File: src/rtl/a429_tx_ctrl.sv
// ARINC429 transmit sequencer.
// Snapshots the keypad digits and rate on a start edge, builds a 32-bit word with
// odd parity, shifts it out as bipolar return-to-zero on txa/txb, then holds the
// line null for the inter-word gap before pulsing done.
module a429_tx_ctrl #(
    parameter int unsigned BIT_DIV_HI = 500,
    parameter int unsigned BIT_DIV_LO = 4000,
    parameter int unsigned GAP_BITS   = 4
) (
    input  logic        clk,
    input  logic        rst,
    input  logic        start,
    input  logic        send_rate,
    input  logic [3:0]  dat0,
    input  logic [3:0]  dat1,
    input  logic [3:0]  dat2,
    input  logic [3:0]  dat3,
    input  logic [3:0]  dat4,
    input  logic [3:0]  dat5,
    output logic        busy,
    output logic        done,
    output logic        txa,
    output logic        txb,
    output logic [31:0] word_out,
    output logic [4:0]  bit_idx
);

    // Cycle counter is sized for the slower of the two rates.
    localparam int unsigned DivMax = (BIT_DIV_LO > BIT_DIV_HI) ? BIT_DIV_LO : BIT_DIV_HI;
    localparam int unsigned CntW   = $clog2(DivMax);
    localparam int unsigned GapW   = (GAP_BITS > 2) ? $clog2(GAP_BITS) : 1;

    localparam logic [CntW-1:0] HiLast  = CntW'(BIT_DIV_HI - 1);
    localparam logic [CntW-1:0] LoLast  = CntW'(BIT_DIV_LO - 1);
    localparam logic [CntW-1:0] HiHalf  = CntW'(BIT_DIV_HI / 2);
    localparam logic [CntW-1:0] LoHalf  = CntW'(BIT_DIV_LO / 2);
    localparam logic [GapW-1:0] GapLast = GapW'(GAP_BITS - 1);

    typedef enum logic [1:0] {StIdle, StLoad, StSend, StGap} state_e;

    state_e            state_q, state_d;
    logic              start_d_q;
    logic              rate_q;
    logic [31:0]       word_q;
    logic [4:0]        bit_idx_q;
    logic [CntW-1:0]   cyc_q;
    logic [GapW-1:0]   gap_q;

    logic              trigger;
    logic              bit_last;
    logic              gap_last;
    logic [CntW-1:0]   half;
    logic [4:0]        sel;
    logic              cur_bit;
    logic              drive;
    logic [30:0]       word_body;
    logic [31:0]       word_asm;

    // Decode timing, bit selection and the word to be latched at LOAD.
    always_comb begin
        trigger   = (state_q == StIdle) && start && !start_d_q;
        bit_last  = (cyc_q == (rate_q ? LoLast : HiLast));
        gap_last  = (gap_q == GapLast);
        half      = rate_q ? LoHalf : HiHalf;
        // Label goes out MSB first, everything above it LSB first.
        sel       = (bit_idx_q < 5'd8) ? (5'd7 - bit_idx_q) : bit_idx_q;
        cur_bit   = word_q[sel];
        word_body = {5'b0, dat5, dat4, dat3, dat2, 2'b0, dat1, dat0};
        word_asm  = {~(^word_body), word_body};
    end

    // State register.
    always_ff @(posedge clk) begin
        if (rst) begin
            state_q <= StIdle;
        end else begin
            state_q <= state_d;
        end
    end

    // Next-state logic.
    always_comb begin
        state_d = state_q;
        unique case (state_q)
            StIdle: if (trigger) state_d = StLoad;
            StLoad: state_d = StSend;
            StSend: if (bit_last && (bit_idx_q == 5'd31)) state_d = StGap;
            StGap:  if (bit_last && gap_last) state_d = StIdle;
            default: state_d = StIdle;
        endcase
    end

    // Datapath: edge detect, snapshot at LOAD, bit and gap counters.
    always_ff @(posedge clk) begin
        if (rst) begin
            // Set high so a start held through reset is not seen as an edge.
            start_d_q <= 1'b1;
            rate_q    <= 1'b0;
            word_q    <= '0;
            bit_idx_q <= '0;
            cyc_q     <= '0;
            gap_q     <= '0;
        end else begin
            start_d_q <= start;
            unique case (state_q)
                StLoad: begin
                    rate_q    <= send_rate;
                    word_q    <= word_asm;
                    bit_idx_q <= '0;
                    cyc_q     <= '0;
                    gap_q     <= '0;
                end
                StSend: begin
                    if (bit_last) begin
                        cyc_q <= '0;
                        if (bit_idx_q != 5'd31) bit_idx_q <= bit_idx_q + 5'd1;
                    end else begin
                        cyc_q <= cyc_q + CntW'(1);
                    end
                end
                StGap: begin
                    if (bit_last) begin
                        cyc_q <= '0;
                        gap_q <= gap_q + GapW'(1);
                    end else begin
                        cyc_q <= cyc_q + CntW'(1);
                    end
                end
                default: ;
            endcase
        end
    end

    // Outputs: RZ line drive during the first half of each bit, status flags.
    always_comb begin
        drive    = (state_q == StSend) && (cyc_q < half);
        txa      = drive & cur_bit;
        txb      = drive & ~cur_bit;
        busy     = (state_q != StIdle);
        done     = (state_q == StGap) && bit_last && gap_last;
        word_out = word_q;
        bit_idx  = bit_idx_q;
    end

endmodule

File: config.mk
export PLATFORM = ihp-sg13g2
export DESIGN_NAME = a429_tx_ctrl
export DESIGN_NICKNAME = d
export VERILOG_FILES = /design/src/rtl/a429_tx_ctrl.sv
export SDC_FILE = /design/constraint.sdc
export NUM_CORES = 1
export LEC_CHECK = 0
export BUFFER_PORTS_ARGS = -buffer_cell sg13g2_buf_2
export CAP_MARGIN = 20
export CORE_MARGIN = 20
export CORE_UTILIZATION = 40
export DETAILED_ROUTE_END_ITERATION = 12
export PLACE_DENSITY = 0.69
export SLEW_MARGIN = 20
export SYNTH_ARGS = -nofsm -noshare
export SYNTH_HDL_FRONTEND = slang
export SYNTH_SLANG_ARGS = --single-unit
export TNS_END_PERCENT = 5
File: constraint.sdc
create_clock -name clk -period 1.43 [get_ports clk]
set_input_delay 0.0715 -clock clk [delete_from_list [all_inputs] [get_ports clk]]
set_output_delay 0.0715 -clock clk [all_outputs]
set_load 0.01 [all_outputs]
==> After elaboration in Yosys (flattened, before gate mapping) <==
Index checks and enable logic that the tools add are counted.
{ "word_totals": {"reg_bits": 48, "inputBits": 28, "out_inout_bits": 41, "word_cells": 65} }
{ "op_classes": {"add_sub_neg": 4, "n_lt_le_gt_ge": 3, "eq_ne": 13, "n_mux": 16, "n_bitwise": 4, "n_reduce_logical": 18} }
{ "op_table": {"columns": ["cell", "n"], "rows": [
  ["parity 31 bit", 1],
  ["2-to-1 mux 12 bit", 2],
  ["one-hot mux 12 bit (2 select lines)", 1],
  ["2-to-1 mux 5 bit", 3],
  ["adder 12 x 1 -> 12 bit, second input constant", 1],
  ["== test 12 bit", 1],
  ["< comparator 12 x 11 -> 1 bit", 1],
  ["inequality test 2 bit, second input constant", 6],
  ["2-to-1 mux 11 bit", 1],
  ["one-hot mux 5 bit (2 select lines)", 1],
  ["2-to-1 mux 2 bit", 4],
  ["one-hot mux 2 bit (4 select lines)", 1],
  ["nonzero test 2 bit", 4],
  ["logical AND 1 bit", 7],
  ["== test 2 bit, second input constant", 3],
  ["< comparator 5 x 6 -> 1 bit, second input constant", 1],
  ["AND reduction 3 bit", 2],
  ["adder 5 x 1 -> 5 bit, second input constant", 1],
  ["binary-select mux 1 bit (select 5 bit)", 1],
  ["== test 5 bit, second input constant", 1],
  ["< comparator 5 x 4 -> 1 bit, second input constant", 1],
  ["inequality test 5 bit, second input constant", 1],
  ["subtractor 3 x 5 -> 5 bit, first input constant", 1],
  ["one-hot mux 2 bit (2 select lines)", 1],
  ["9 further kinds", 11]
]} }

==> Depth between registers and ports, before layout <==
Gate-level depths: netlist of run 1.
{ "depth": {"word_depth": 6, "mapped_depth": 8, "mapped_depth_nobuf": 6} }

==> Worst setup path after synthesis of run 1 <==
Ideal clock, no wire load.
{ "synth_timing": {"kind": "reg-to-reg", "from": "register cyc_q[2]", "to": "register bit_idx_q[4] (netlist: bit_idx[4])", "setup_time_ps": 126, "arrival_ps": 1090, "required_time_ps": 1304, "setup_slack_ps": 214, "stages_incl_launch_ff": 8, "path_buffers": 1, "synth_period_minus_slack_ps": 1216, "cell_sequence": "dfrbpq_1 -> and4_1 -> nand4_1 -> a21oi_2 -> buf_8 -> nand4_1 -> o21ai_1 -> nor2b_1"} }
{ "synth_via": {"elab_chain_len": 3} }
{ "synth_lines": {"columns": ["item", "line", "text"], "rows": [
  ["start, declared", "46", "logic [CntW-1:0] cyc_q;"],
  ["start signal, assigned", "118", "cyc_q <= cyc_q + CntW'(1);"],
  ["start signal, assigned", "126", "cyc_q <= cyc_q + CntW'(1);"],
  ["== test 12 bit", "62", "bit_last = (cyc_q == (rate_q ? LoLast : HiLast));"],
  ["inequality test 2 bit (no source line)", null, null],
  ["AND reduction 3 bit (no source line)", null, null],
  ["end signal, assigned", "116", "if (bit_idx_q != 5'd31) bit_idx_q <= bit_idx_q + 5'd1;"],
  ["end, declared", "45", "logic [4:0] bit_idx_q;"]
]} }
No other way between the ends.
A chain may end at the register's enable or synchronous reset.

==> Worst setup path in the final report of run 1 <==
{ "layout_timing": {"from": "register bit_idx_q[4] (netlist: bit_idx[4])", "to": "output port txa"} }
{ "layout_via": {"elab_chain_len": 5, "word_cells_on_any_way": 6, "cone_classes": "add/sub: 1; order compare: 1; mux: 3; bitwise: 1"} }
{ "layout_lines": {"columns": ["item", "line", "text"], "rows": [
  ["subtractor 3 x 5 -> 5 bit or < comparator 5 x 4 -> 1 bit (tied branches)", "66", "sel = (bit_idx_q < 5'd8) ? (5'd7 - bit_idx_q) : bit_idx_q;"],
  ["2-to-1 mux 5 bit *", "66", null],
  ["binary-select mux 1 bit (select 5 bit) *", "67", "cur_bit = word_q[sel];"],
  ["2-to-1 mux 1 bit (not written as such) *", "67", null],
  ["bitwise AND 1 bit *", "137", "txa = drive & cur_bit;"],
  ["end, declared", "22", "output logic txa,"]
]} }
Every way passes the cells marked *; elsewhere a longest branch is shown, timed or not. The select of a mux whose other input is x is not followed.

==> metrics.md, run 1 <==
| Metric | Value |
|---|---|
| Synthesized area per cell | 14.8 um2 |
| Fin area | 0.00692 mm2 |
| TritonCTS buffer count | 9 |
| Hold Violations, Final | 0 |
| Critical Path Fanout Max | 6 |
| Critical Path AT | 1.37 ns |
| Max_cap viols | 0 |
| Layout Nets | 549 |
| Share of cells above drive strength 1 | 0.206 |
| Longest Clk Path Bufs | 2 |
| Setup Viol. Count Final | 2 |
| CTS H-tree lvls | 3 |
| Layout Utilization | 0.523 |
| Die area | 0.0247 mm2 |
| Layout area overhead | 25.8% |
| Required @ worst endpoint | 1.36 ns |
| Switching share of power | 0.163 |
| Final worst-path cycle share | 1.01 |
| Insertion delay to the later sink of the worst-skew pair | 0.23 ns |
| Yosys warning count | 1 |
| DR pass1 iterations | 4 |
| Leading area contributor after synthesis | dfrbpq_1 |
| Fin worst setup slack | -0.0105 ns |
| Critical Path End Type | output port |
| Hold path start | dat5[3] |
| Most frequent cells after synthesis | nand2_1, dfrbpq_1, a21oi_1, nor2_1, xnor2_1 |
| Worst Setup Start Kind | flop |
| DP Area | 0.00652 mm2 |
| Failing checks | setup timing |
| Pwr Density | 374 mW/mm2 |
| Core area | 0.0132 mm2 |
| GPL Wtd Cong | 0.524 |
| Register area share after synthesis | 0.427 |
| CTS clk-pin slew, worst paths | 0.05 ns |
| Power Internal | 2.17 mW |
| First-pass GRT wire length | 18900 um |
| Tightest Pin Transition | 0.280 ns |
| WHS Path Cells | 3 |
| Gr usage total | 0.0672 |
| Vias/cell | 5.47 |
| Flop pwr share | 0.714 |
| Peak supply drop | 4.16 mV |
| Worst slew margin | 0.888 |
| GRT overflow | 0 |
| Synth Flop Type | dfrbpq_1 |
| Overall die height | 157 um |
| FF+latch count, synth | 48 |
| Top-count cell post-synth | nand2_1 |
| Placement Setup Slack | 0.135 ns |
| Die Span X | 157 um |
| ANT cells | 0 |
| Maximum number of pins on one net before global-route repair | 9 |
| Worst reg-to-reg path cell count | 7 |
| Synth top area share | 0.427 |
| IO Pins | 69 |
| Tot Pwr | 2.59 mW |
| Status | complete, but fails checks |
| CTS Sinks | 48 |
| Power share of the clock group | 0.201 |
| Switch Pwr | 0.423 mW |
| Beginning of the critical path | bit_idx[4] |
| Routed len/inst | 23.0 um |
| Number of tapcells | 0 |
| Min Tclk post-route | 1.44 ns |
| Skew final | 0.0109 ns |
| Root Driver | buf_4 |
| Max-fanout violation count | 0 |
| Buffers on Ports | 61 |
| Synthesized area | 0.00550 mm2 |
| Total Wirelength | 11900 um |
| Antenna Nets Post-Route | 0 |
| # DRC | 0 |
| Initial antenna violation count | 0 |
| Max-slew violations | 0 |
| Hold Path Class | input pin to flop |
| Hold slack final | 0.0133 ns |
| Synth unique cells | 33 |
| Cells after Synth | 372 |
| Max Clk Rate | 694 MHz |
| Initial Utilization | 0.416 |
| Launching point of the worst reg2reg path | cyc_q[3] |
| DP HPWL | 9520 um |
| RSZ-0062 raised after global routing | true |
| Vias in the first global route | 3014 |
| # rows | 30 |
| Vias | 2840 |
| Leak | 417 nW |
| Type of the worst setup path | flop to output port |
| Synth top area cells | dfrbpq_1, nand2_1, xnor2_1, a21oi_1, nor2_1 |
| Combinational fraction of design power | 0.085 |
| Initial DRC Count | 187 |
| TritonCTS clock tree | done |
-- state kept, by name (all words and copies together), names as in the netlist --
| name | cells |
|---|---|
| state_q | 2 |
| rate_q | 1 |
| word_out | 25 |
| gap_q | 2 |
| start_d_q | 1 |
| cyc_q | 12 |
| bit_idx | 5 |
-- per-stage QoR --
| stage | cells | setup TNS (ns) |
|---|---|---|
| final | 519 | -0.0167 |
| after global routing | 519 | -0.261 |
| after CTS | 515 | 0 |
| after detailed placement | 498 | 0 |
| after global placement | 498 | 0 |
| after floorplan | 425 | 0 |
-- placed cells by master, fill, tap and decap left out, types with 7 or more instances in the layout --
| master | netlist | layout |
|---|---|---|
| a21oi_1 | 40 | 39 |
| and2_1 | 8 | 8 |
| buf_1 | 22 | 34 |
| buf_2 | 2 | 68 |
| buf_4 | 1 | 10 |
| dfrbpq_1 | 48 | 37 |
| dfrbpq_2 | 0 | 11 |
| inv_1 | 15 | 12 |
| nand2_1 | 61 | 61 |
| nand3_1 | 17 | 17 |
| nand4_1 | 14 | 14 |
| nor2_1 | 26 | 24 |
| nor3_1 | 15 | 13 |
| o21ai_1 | 13 | 13 |
| or2_1 | 8 | 7 |
| tiehi | 1 | 48 |
| tielo | 1 | 7 |
| xnor2_1 | 26 | 26 |
| xor2_1 | 9 | 9 |
-- power by group through the flow --
stage               Combinational, mW  Clock (mW)  Sequential [mW]
global placement                0.211           0             1.87
detailed placement              0.214           0             1.87
finish                          0.221       0.519             1.85
CTS                             0.217       0.543             1.85
global route                    0.249       0.587             1.85
floorplan                       0.136           0             1.87
-- logic make-up (layout without fill, tap and decap cells) --
logic type / Yosys count / count (layout) / share of synthesized area
and+or+nand+nor: 175 / 175 / 0.275
AOI/OAI and AO/OA: 62 / 62 / 0.108
DFF: 48 / 48 / 0.427
buffers and inverters: 41 / 135 / 0.0541
xor gates and xnor gates: 35 / 35 / 0.0924
muxes: 9 / 9 / 0.0406
other: 2 / 55 / 0.00264
-- path summary, 6_finish.rpt --
kind              slack, ns           end
setup reg to reg       0.17    state_q[0]
setup / recovery      -0.01           txa
hold / removal         0.01  word_out[25]
hold reg to reg        0.32   word_out[0]
-- worst max-delay path, stage by stage, from the launching register on --
cell and delay [ns]:
dfrbpq_2 0.21, nor2_2 0.09, buf_4 0.14, or3_1 0.10, a22oi_1 0.07, o21ai_1 0.20, a21oi_1 0.11, a21o_1 0.12
buf_2 0.09
-- repair_timing --
item	CTS	global route
hold endpoints to repair	1	2
hold buffers	1	2
setup buffers	7	2
setup endpoints to repair	2	4
pin swaps	7	10
gates resized for setup	24	13
-- layout make-up --
class,instances,area [um2]
clock buffer,9,131
fill,807,6310
inverter,15,87.1
multi-input combinational,281,2880
sequential,48,2370
tie,55,399
timing repair buffer,111,1050
-- layer usage --
layer | share of wire | routed length (um) | global-route usage | vias to the layer above
Metal4 | 0.033 | 392 | 0.000376 | 0
Metal1 | - | - | - | 1539
Metal5 | 0 | 0 | 0 | -
Metal2 | 0.54 | 6430 | 0.171 | 1228
Metal3 | 0.43 | 5110 | 0.105 | 73
Note: power is estimated with default switching activity, not from simulation.
==> run 2, diff against run 1 <==
==> constraint.sdc (replaced) <==
create_clock -name clk -period 1.43 [get_ports clk]
set_input_delay 0.3575 -clock clk [delete_from_list [all_inputs] [get_ports clk]]
set_output_delay 0.3575 -clock clk [all_outputs]
set_load 0.01 [all_outputs]
==> run 2 against run 1 <==
Against the previous run: the run still ends with setup timing unresolved; global-route usage is 0.22 points higher; flip-flop and latch count stayed put; clock skew is 0.0033 ns lower; non-clock buffer count is 27 higher.
==> metrics.md, run 2 (synthesized netlist as in run 1, its figures left out) <==
| Metric | Value |
|---|---|
| Status | complete, but fails checks (unchanged) |
| Failing checks | setup timing (unchanged) |
| Number of tapcells | 0 (unchanged) |
| Combinational fraction of design power | 0.086 (was 0.085) |
| Longest Clk Path Bufs | 2 (unchanged) |
| Commonest non-fill, non-tap cells in the layout | buf_2, buf_1, nand2_1, tiehi, dfrbpq_1 (was buf_2, nand2_1, tiehi, a21oi_1, dfrbpq_1) |
| Vias/cell | 5.62 (was 5.47) |
| ANT cells | 0 (unchanged) |
| Critical path depth | 8 (unchanged) |
| Leak | 397 nW (was 417 nW) |
| Non-Filler Instances | 546 (was 519) |
| First-pass GRT wire length | 19500 um (was 18900 um) |
| Peak supply drop | 7.55 mV (was 4.16 mV) |
| Max-slew violations | 0 (unchanged) |
| Core area | 0.0132 mm2 (unchanged) |
| Max FFs per register | 25 (unchanged) |
| Total Wirelength | 12600 um (was 11900 um) |
| Worst reg-to-reg path cell count | 8 (was 7) |
| Flop pwr share | 0.711 (was 0.714) |
| Gr usage total | 0.0694 (was 0.0672) |
| Initial antenna violation count | 0 (unchanged) |
| Required @ worst endpoint | 1.07 ns (was 1.36 ns) |
| Initial DRC Count | 192 (was 187) |
| Fin area | 0.00712 mm2 (was 0.00692 mm2) |
| CTS H-tree lvls | 3 (unchanged) |
| GRT overflow | 0 (unchanged) |
| Chain of cells forming the critical path | or2_2 -> buf_1 -> nand3_1 -> a21oi_1 -> nor4_2 -> a221oi_1 -> nor3_2 -> buf_2 (was nor2_2 -> buf_4 -> or3_1 -> a22oi_1 -> o21ai_1 -> a21oi_1 -> a21o_1 -> buf_2) |
| Maximum number of pins on one net before global-route repair | 9 (unchanged) |
| Hold slack final | 0.298 ns (was 0.0133 ns) |
| Hold Violations, Final | 0 (unchanged) |
| Layout Utilization | 0.538 (was 0.523) |
| Buffers on Ports | 61 (unchanged) |
| Tightest Pin Transition | 0.247 ns (was 0.280 ns) |
| Worst slew margin | 0.901 (was 0.888) |
| Launching point of the worst reg2reg path | cyc_q[3] (unchanged) |
| Insertion delay to the later sink of the worst-skew pair | 0.23 ns (about the same) |
| Initial Utilization | 0.416 (unchanged) |
| Worst Setup Start Kind | flop (unchanged) |
| R2r endpoint | gap_q[0] (was state_q[0]) |
| Root Driver | buf_4 (unchanged) |
| TritonCTS clock tree | done (unchanged) |
| # rows | 30 (unchanged) |
| Critical Path AT | 1.38 ns (was 1.37 ns) |
| Hold path start | send_rate (was dat5[3]) |
| Die Span X | 157 um (unchanged) |
| DP Area | 0.00673 mm2 (was 0.00652 mm2) |
| Worst Path Buf+Inv | 2 (unchanged) |
| Switching share of power | 0.167 (was 0.163) |
| Switch Pwr | 0.432 mW (was 0.423 mW) |
| Min Tclk post-route | 1.74 ns (was 1.44 ns) |
| Layout Nets | 576 (was 549) |
| Power Internal | 2.16 mW (was 2.17 mW) |
| TritonCTS buffer count | 9 (unchanged) |
| WHS Path Cells | 3 (unchanged) |
| Fin worst setup slack | -0.308 ns (was -0.0105 ns) |
| DP HPWL | 9880 um (was 9520 um) |
| Antenna Nets Post-Route | 0 (unchanged) |
| Overall die height | 157 um (unchanged) |
| Vias in the first global route | 3149 (was 3014) |
| Pwr Density | 365 mW/mm2 (was 374 mW/mm2) |
| Setup Viol. Count Final | 3 (was 2) |
| IO Pins | 69 (unchanged) |
| GPL Wtd Cong | 0.518 (was 0.524) |
| Type of the worst setup path | flop to output port (unchanged) |
| Max_cap viols | 0 (unchanged) |
| Hold Path Class | input pin to flop (unchanged) |
| Most common cell after layout, fill and taps aside | buf_2 (unchanged) |
| CTS Sinks | 48 (unchanged) |
| Power share of the clock group | 0.202 (was 0.201) |
| Layout area overhead | 29.4% (was 25.8%) |
| Critical Path End Type | output port (unchanged) |
| Slowest cell on the critical path | dfrbpq_2 (unchanged) |
| Final worst-path cycle share | 1.22 (was 1.01) |
| Die area | 0.0247 mm2 (unchanged) |
| Fill count | 839 (was 807) |
| Worst path max stage delay | 0.21 ns (about the same) |
| Share of cells above drive strength 1 | 0.200 (was 0.206) |
| DR pass1 iterations | 4 (unchanged) |
| Dpl cells | 526 (was 498) |
| Worst reg-to-reg setup slack | 0.07 ns (was 0.17 ns) |
| RSZ-0062 raised after global routing | true (unchanged) |
| Placement Setup Slack | -0.0436 ns (was 0.135 ns) |
| CTS clk-pin slew, worst paths | 0.05 ns (about the same) |
| Hold Path End | rate_q (was word_out[25]) |
| # DRC | 0 (unchanged) |
| Routed len/inst | 23.0 um (about the same) |
| Max Clk Rate | 575 MHz (was 694 MHz) |
| Crit path max-delay family | simple AND/OR/NAND/NOR gates (was compound AO/OA/AOI/OAI gates) |
| Max-fanout violation count | 0 (unchanged) |
| Critical Path Fanout Max | 5 (was 6) |
| Skew final | 0.00754 ns (was 0.0109 ns) |
| Beginning of the critical path | bit_idx[4] (unchanged) |
| Vias | 3069 (was 2840) |
## run 2: cell types whose count changed in the layout (fill, tap and decap cells not counted), sizes merged
cell,before,now
dlygate4sd3,3,0
buf,117,147
## run 2: per-stage QoR
step	power, mW	setup TNS (ns)
4_1_cts	2.62	-0.664
3_5_place_dp	2.09	-0.0741
3_3_place_gp	2.08	-0.0235
5_1_grt	2.69	-1.05
2_1_floorplan	2.01	0
6_report	2.60	-0.763
## run 2: power by group through the flow
| stage | Clock, mW | Sequential (mW) | Combinational [mW] |
|---|---|---|---|
| 2_1_floorplan | 0 | 1.87 | 0.136 |
| 3_3_place_gp | 0 | 1.87 | 0.214 |
| 3_5_place_dp | 0 | 1.87 | 0.219 |
| 4_1_cts | 0.550 | 1.85 | 0.222 |
| 5_1_grt | 0.597 | 1.85 | 0.252 |
| 6_report | 0.525 | 1.85 | 0.224 |
## run 2: final cells by class
cell class / count / area [um2] / area share
Clock buffer: 9 / 131 / 0.0184
Inverter: 15 / 85.3 / 0.0120
Multi-Input combinational cell: 281 / 2930 / 0.412
Sequential cell: 48 / 2360 / 0.332
Tie cell: 55 / 399 / 0.0561
Timing Repair Buffer: 138 / 1210 / 0.170
## run 2: worst max-delay path by stage
| stage | to | slack [ns] |
|---|---|---|
| 2_1_floorplan | txb | 0.02 |
| 3_3_place_gp | txb | -0.01 |
| 3_5_place_dp | txa | -0.04 |
| 4_1_cts | txa | -0.25 |
| 5_1_grt | txb | -0.40 |
| 6_report | txb | -0.31 |
## run 2: worst register-to-register path, stage delays in order, from the launching register on
cell and delay, ns:
dfrbpq_1 0.23, and4_1 0.18, nand4_1 0.14, a21oi_2 0.12, buf_2 0.14, buf_1 0.13
mux2_1 0.18, a22oi_1 0.09, nor2_1 0.05
## run 2: repair_timing
item                                    CTS  global route
pin swaps                                13            14
gates resized for setup                  22            14
endpoints found under the setup margin    3             9
gates cloned                              0             0
hold buffers                              0             0
setup buffers                             7             5
## run 2: layer usage
metal   global-route usage  wire (um)
Metal5                   0         26
Metal4            0.000752        499
Metal3               0.109       5370
Metal2               0.176       6680
==> run 3, diff against run 2 <==
- CORE_ASPECT_RATIO: default -> 1.5
- clock period: 1.43 -> 2 ns (I/O delays scaled with it)
==> run 3 against run 2 <==
Against the previous run: the flow now finishes without violations; via count is 8.8% lower; critical path depth decreased by 1; cell count shrank 9.2%; clock-buffer cell count is the same; setup slack better by 0.40 ns; core utilization down 3.9 points; clock skew shrank 0.0039 ns; routed wire length fell by 6.0%; sequential share of layout area increased by 2.1 points; register-to-register slack better by 0.50 ns; power decreased by 21%.
==> metrics.md, run 3 (synthesized netlist as in run 1, its figures left out) <==
| Metric | Value |
|---|---|
| Status | finished, final reports clean (was complete, but fails checks) |
| Setup Viol. Count Final | 0 (was 3) |
| Max-fanout violation count | 0 (unchanged) |
| Core area | 0.0134 mm2 (was 0.0132 mm2) |
| Non-Filler Instances | 496 (was 546) |
| Longest Clk Path Bufs | 2 (unchanged) |
| Max FFs per register | 25 (unchanged) |
| CTS Sinks | 48 (unchanged) |
| Chain of cells forming the critical path | or2_2 -> nor3_1 -> or2_1 -> nand3_1 -> a221oi_1 -> a21o_1 -> buf_2 (was or2_2 -> buf_1 -> nand3_1 -> a21oi_1 -> nor4_2 -> a221oi_1 -> nor3_2 -> buf_2) |
| Layout area overhead | 21.1% (was 29.4%) |
| WL Metal4 | 263 um (was 499 um) |
| Initial antenna violation count | 0 (unchanged) |
| Worst reg-to-reg setup slack | 0.57 ns (was 0.07 ns) |
| GRT overflow | 0 (unchanged) |
| Worst path max stage delay | 0.24 ns (was 0.21 ns) |
| Critical Path End Type | output port (unchanged) |
| Layout Utilization | 0.499 (was 0.538) |
| Seq. cell area | 0.00236 mm2 (about the same) |
| Initial Utilization | 0.412 (was 0.416) |
| RSZ-0062 raised after global routing | false (was true) |
| Crit path max-delay family | simple AND/OR/NAND/NOR gates (unchanged) |
| Setup Buffers After CTS | 0 (was 7) |
| Insertion delay to the later sink of the worst-skew pair | 0.18 ns (was 0.23 ns) |
| Peak supply drop | 4.26 mV (was 7.55 mV) |
| Max_cap viols | 0 (unchanged) |
| Slowest cell on the critical path | dfrbpq_1 (was dfrbpq_2) |
| Metal3 routed WL | 4440 um (was 5370 um) |
| Hold Path End | word_out[3] (was rate_q) |
| Vias | 2800 (was 3069) |
| Routed len/inst | 23.8 um (was 23.0 um) |
| Top sig layer | Metal4 (was Metal5) |
| Max Clk Rate | 523 MHz |
| Fin area | 0.00666 mm2 (was 0.00712 mm2) |
| R2r endpoint | gap_q[0] (unchanged) |
| First-pass GRT wire length | 18600 um (was 19500 um) |
| Critical Path Fanout Max | 8 (was 5) |
| GPL Wtd Cong | 0.536 (was 0.518) |
| Vias in the first global route | 2838 (was 3149) |
| Type of the worst setup path | flop to output port (unchanged) |
| Worst Path Buf+Inv | 1 (was 2) |
| Skew final | 0.00361 ns (was 0.00754 ns) |
| Required @ worst endpoint | 1.50 ns (was 1.07 ns) |
| Max-slew violations | 0 (unchanged) |
| Multi-input logic area | 0.00284 mm2 (was 0.00293 mm2) |
| Dpl cells | 487 (was 526) |
| # rows | 37 (was 30) |
| Most common cell after layout, fill and taps aside | buf_2 (unchanged) |
| Root Driver | buf_8 (was buf_4) |
| Gr usage total | 0.0682 (was 0.0694) |
| IO Pins | 69 (unchanged) |
| Overall die height | 184 um (was 157 um) |
| Number of tapcells | 0 (unchanged) |
| TritonCTS clock tree | done (unchanged) |
| # DRC | 0 (unchanged) |
| Hold path start | word_out[3] (was send_rate) |
| Maximum number of pins on one net before global-route repair | 9 (unchanged) |
| Die area | 0.0249 mm2 (was 0.0247 mm2) |
| DP HPWL | 9670 um (was 9880 um) |
| Layout Nets | 526 (was 576) |
| Hold-fix buffers, CTS | 0 (unchanged) |
| Leak | 439 nW (was 397 nW) |
| Antenna Nets Post-Route | 0 (unchanged) |
| Total Wirelength | 11800 um (was 12600 um) |
| Share of cells above drive strength 1 | 0.163 (was 0.200) |
| Tot Pwr | 2.05 mW (was 2.60 mW) |
| ANT cells | 0 (unchanged) |
| Fill count | 822 (was 839) |
| TritonCTS buffer count | 9 (unchanged) |
| Tightest Pin Transition | 0.392 ns (was 0.247 ns) |
| Hold Path Class | flop to flop (was input pin to flop) |
| Commonest non-fill, non-tap cells in the layout | buf_2, nand2_1, tiehi, dfrbpq_1, a21oi_1 (was buf_2, buf_1, nand2_1, tiehi, dfrbpq_1) |
| Wl on Metal2 | 7120 um (was 6680 um) |
| Final worst-path cycle share | 0.956 |
| WHS Path Cells | 2 (was 3) |
| Initial DRC Count | 148 (was 192) |
| Worst Setup Start Kind | flop (unchanged) |
| Hold Violations, Final | 0 (unchanged) |
| DR pass1 iterations | 4 (unchanged) |
| Vias/cell | 5.65 (was 5.62) |
| CTS clk-pin slew, worst paths | 0.03 ns (was 0.05 ns) |
| CTS H-tree lvls | 3 (unchanged) |
| Pwr Density | 308 mW/mm2 (was 365 mW/mm2) |
| DP Area | 0.00642 mm2 (was 0.00673 mm2) |
| Critical Path AT | 1.41 ns (was 1.38 ns) |
| Worst slew margin | 0.844 (was 0.901) |
| Die Span X | 136 um (was 157 um) |
| Worst reg-to-reg path cell count | 7 (was 8) |
| Setup TNS | 0 ns (was -0.763 ns) |
| Launching point of the worst reg2reg path | cyc_q[2] (was cyc_q[3]) |
| Min Tclk post-route | 1.91 ns |
| Buffers on Ports | 61 (unchanged) |
## run 3: how the worst max path moves through the flow
| stage | startpoint | end | cells after the start |
|---|---|---|---|
| finish | bit_idx[3] | txa | 7 |
| global route | bit_idx[3] | txa | 7 |
| CTS | bit_idx[0] | txb | 9 |
| detailed placement | bit_idx[0] | txb | 9 |
| global placement | bit_idx[0] | txa | 8 |
| floorplan | bit_idx[0] | txb | 8 |
## run 3: repair_timing
action,4_1_cts,5_1_grt
setup endpoints to repair,0,2
gates resized for setup,0,9
hold endpoints to repair,0,0
## run 3: per-stage QoR
step           hold slack [ns]  setup WS [ns]
6_report                 0.313         0.0887
2_1_floorplan            0.282          0.414
3_3_place_gp             0.301          0.298
3_5_place_dp             0.308          0.249
5_1_grt                  0.337         0.0155
4_1_cts                  0.316         0.0441
## run 3: final cells by class
| class | instances | share of cell area |
|---|---|---|
| tie | 55 | 0.0599 |
| clock buffer | 9 | 0.0319 |
| sequential | 48 | 0.353 |
| timing repair buffer | 88 | 0.116 |
| multi-input combinational | 281 | 0.427 |
| inverter | 15 | 0.0123 |
## run 3: worst reg2reg max path, stage by stage, from the launching register on
cell,delay (ns)
dfrbpq_1,0.25
and4_1,0.20
nand4_1,0.15
a21oi_2,0.19
buf_1,0.20
mux2_1,0.19
a22oi_1,0.08
nor2_1,0.04
## run 3: power by group
group          switching (mW)  internal, mW
clock network           0.235         0.330
registers             0.00927          1.32
logic                  0.0910        0.0660
total                   0.335          1.71
## run 3: metal layers
layer,track usage,vias up
Metal3,0.0930,61
Metal5,0,-
Metal1,-,1500
Metal4,0.00130,0
Metal2,0.189,1239
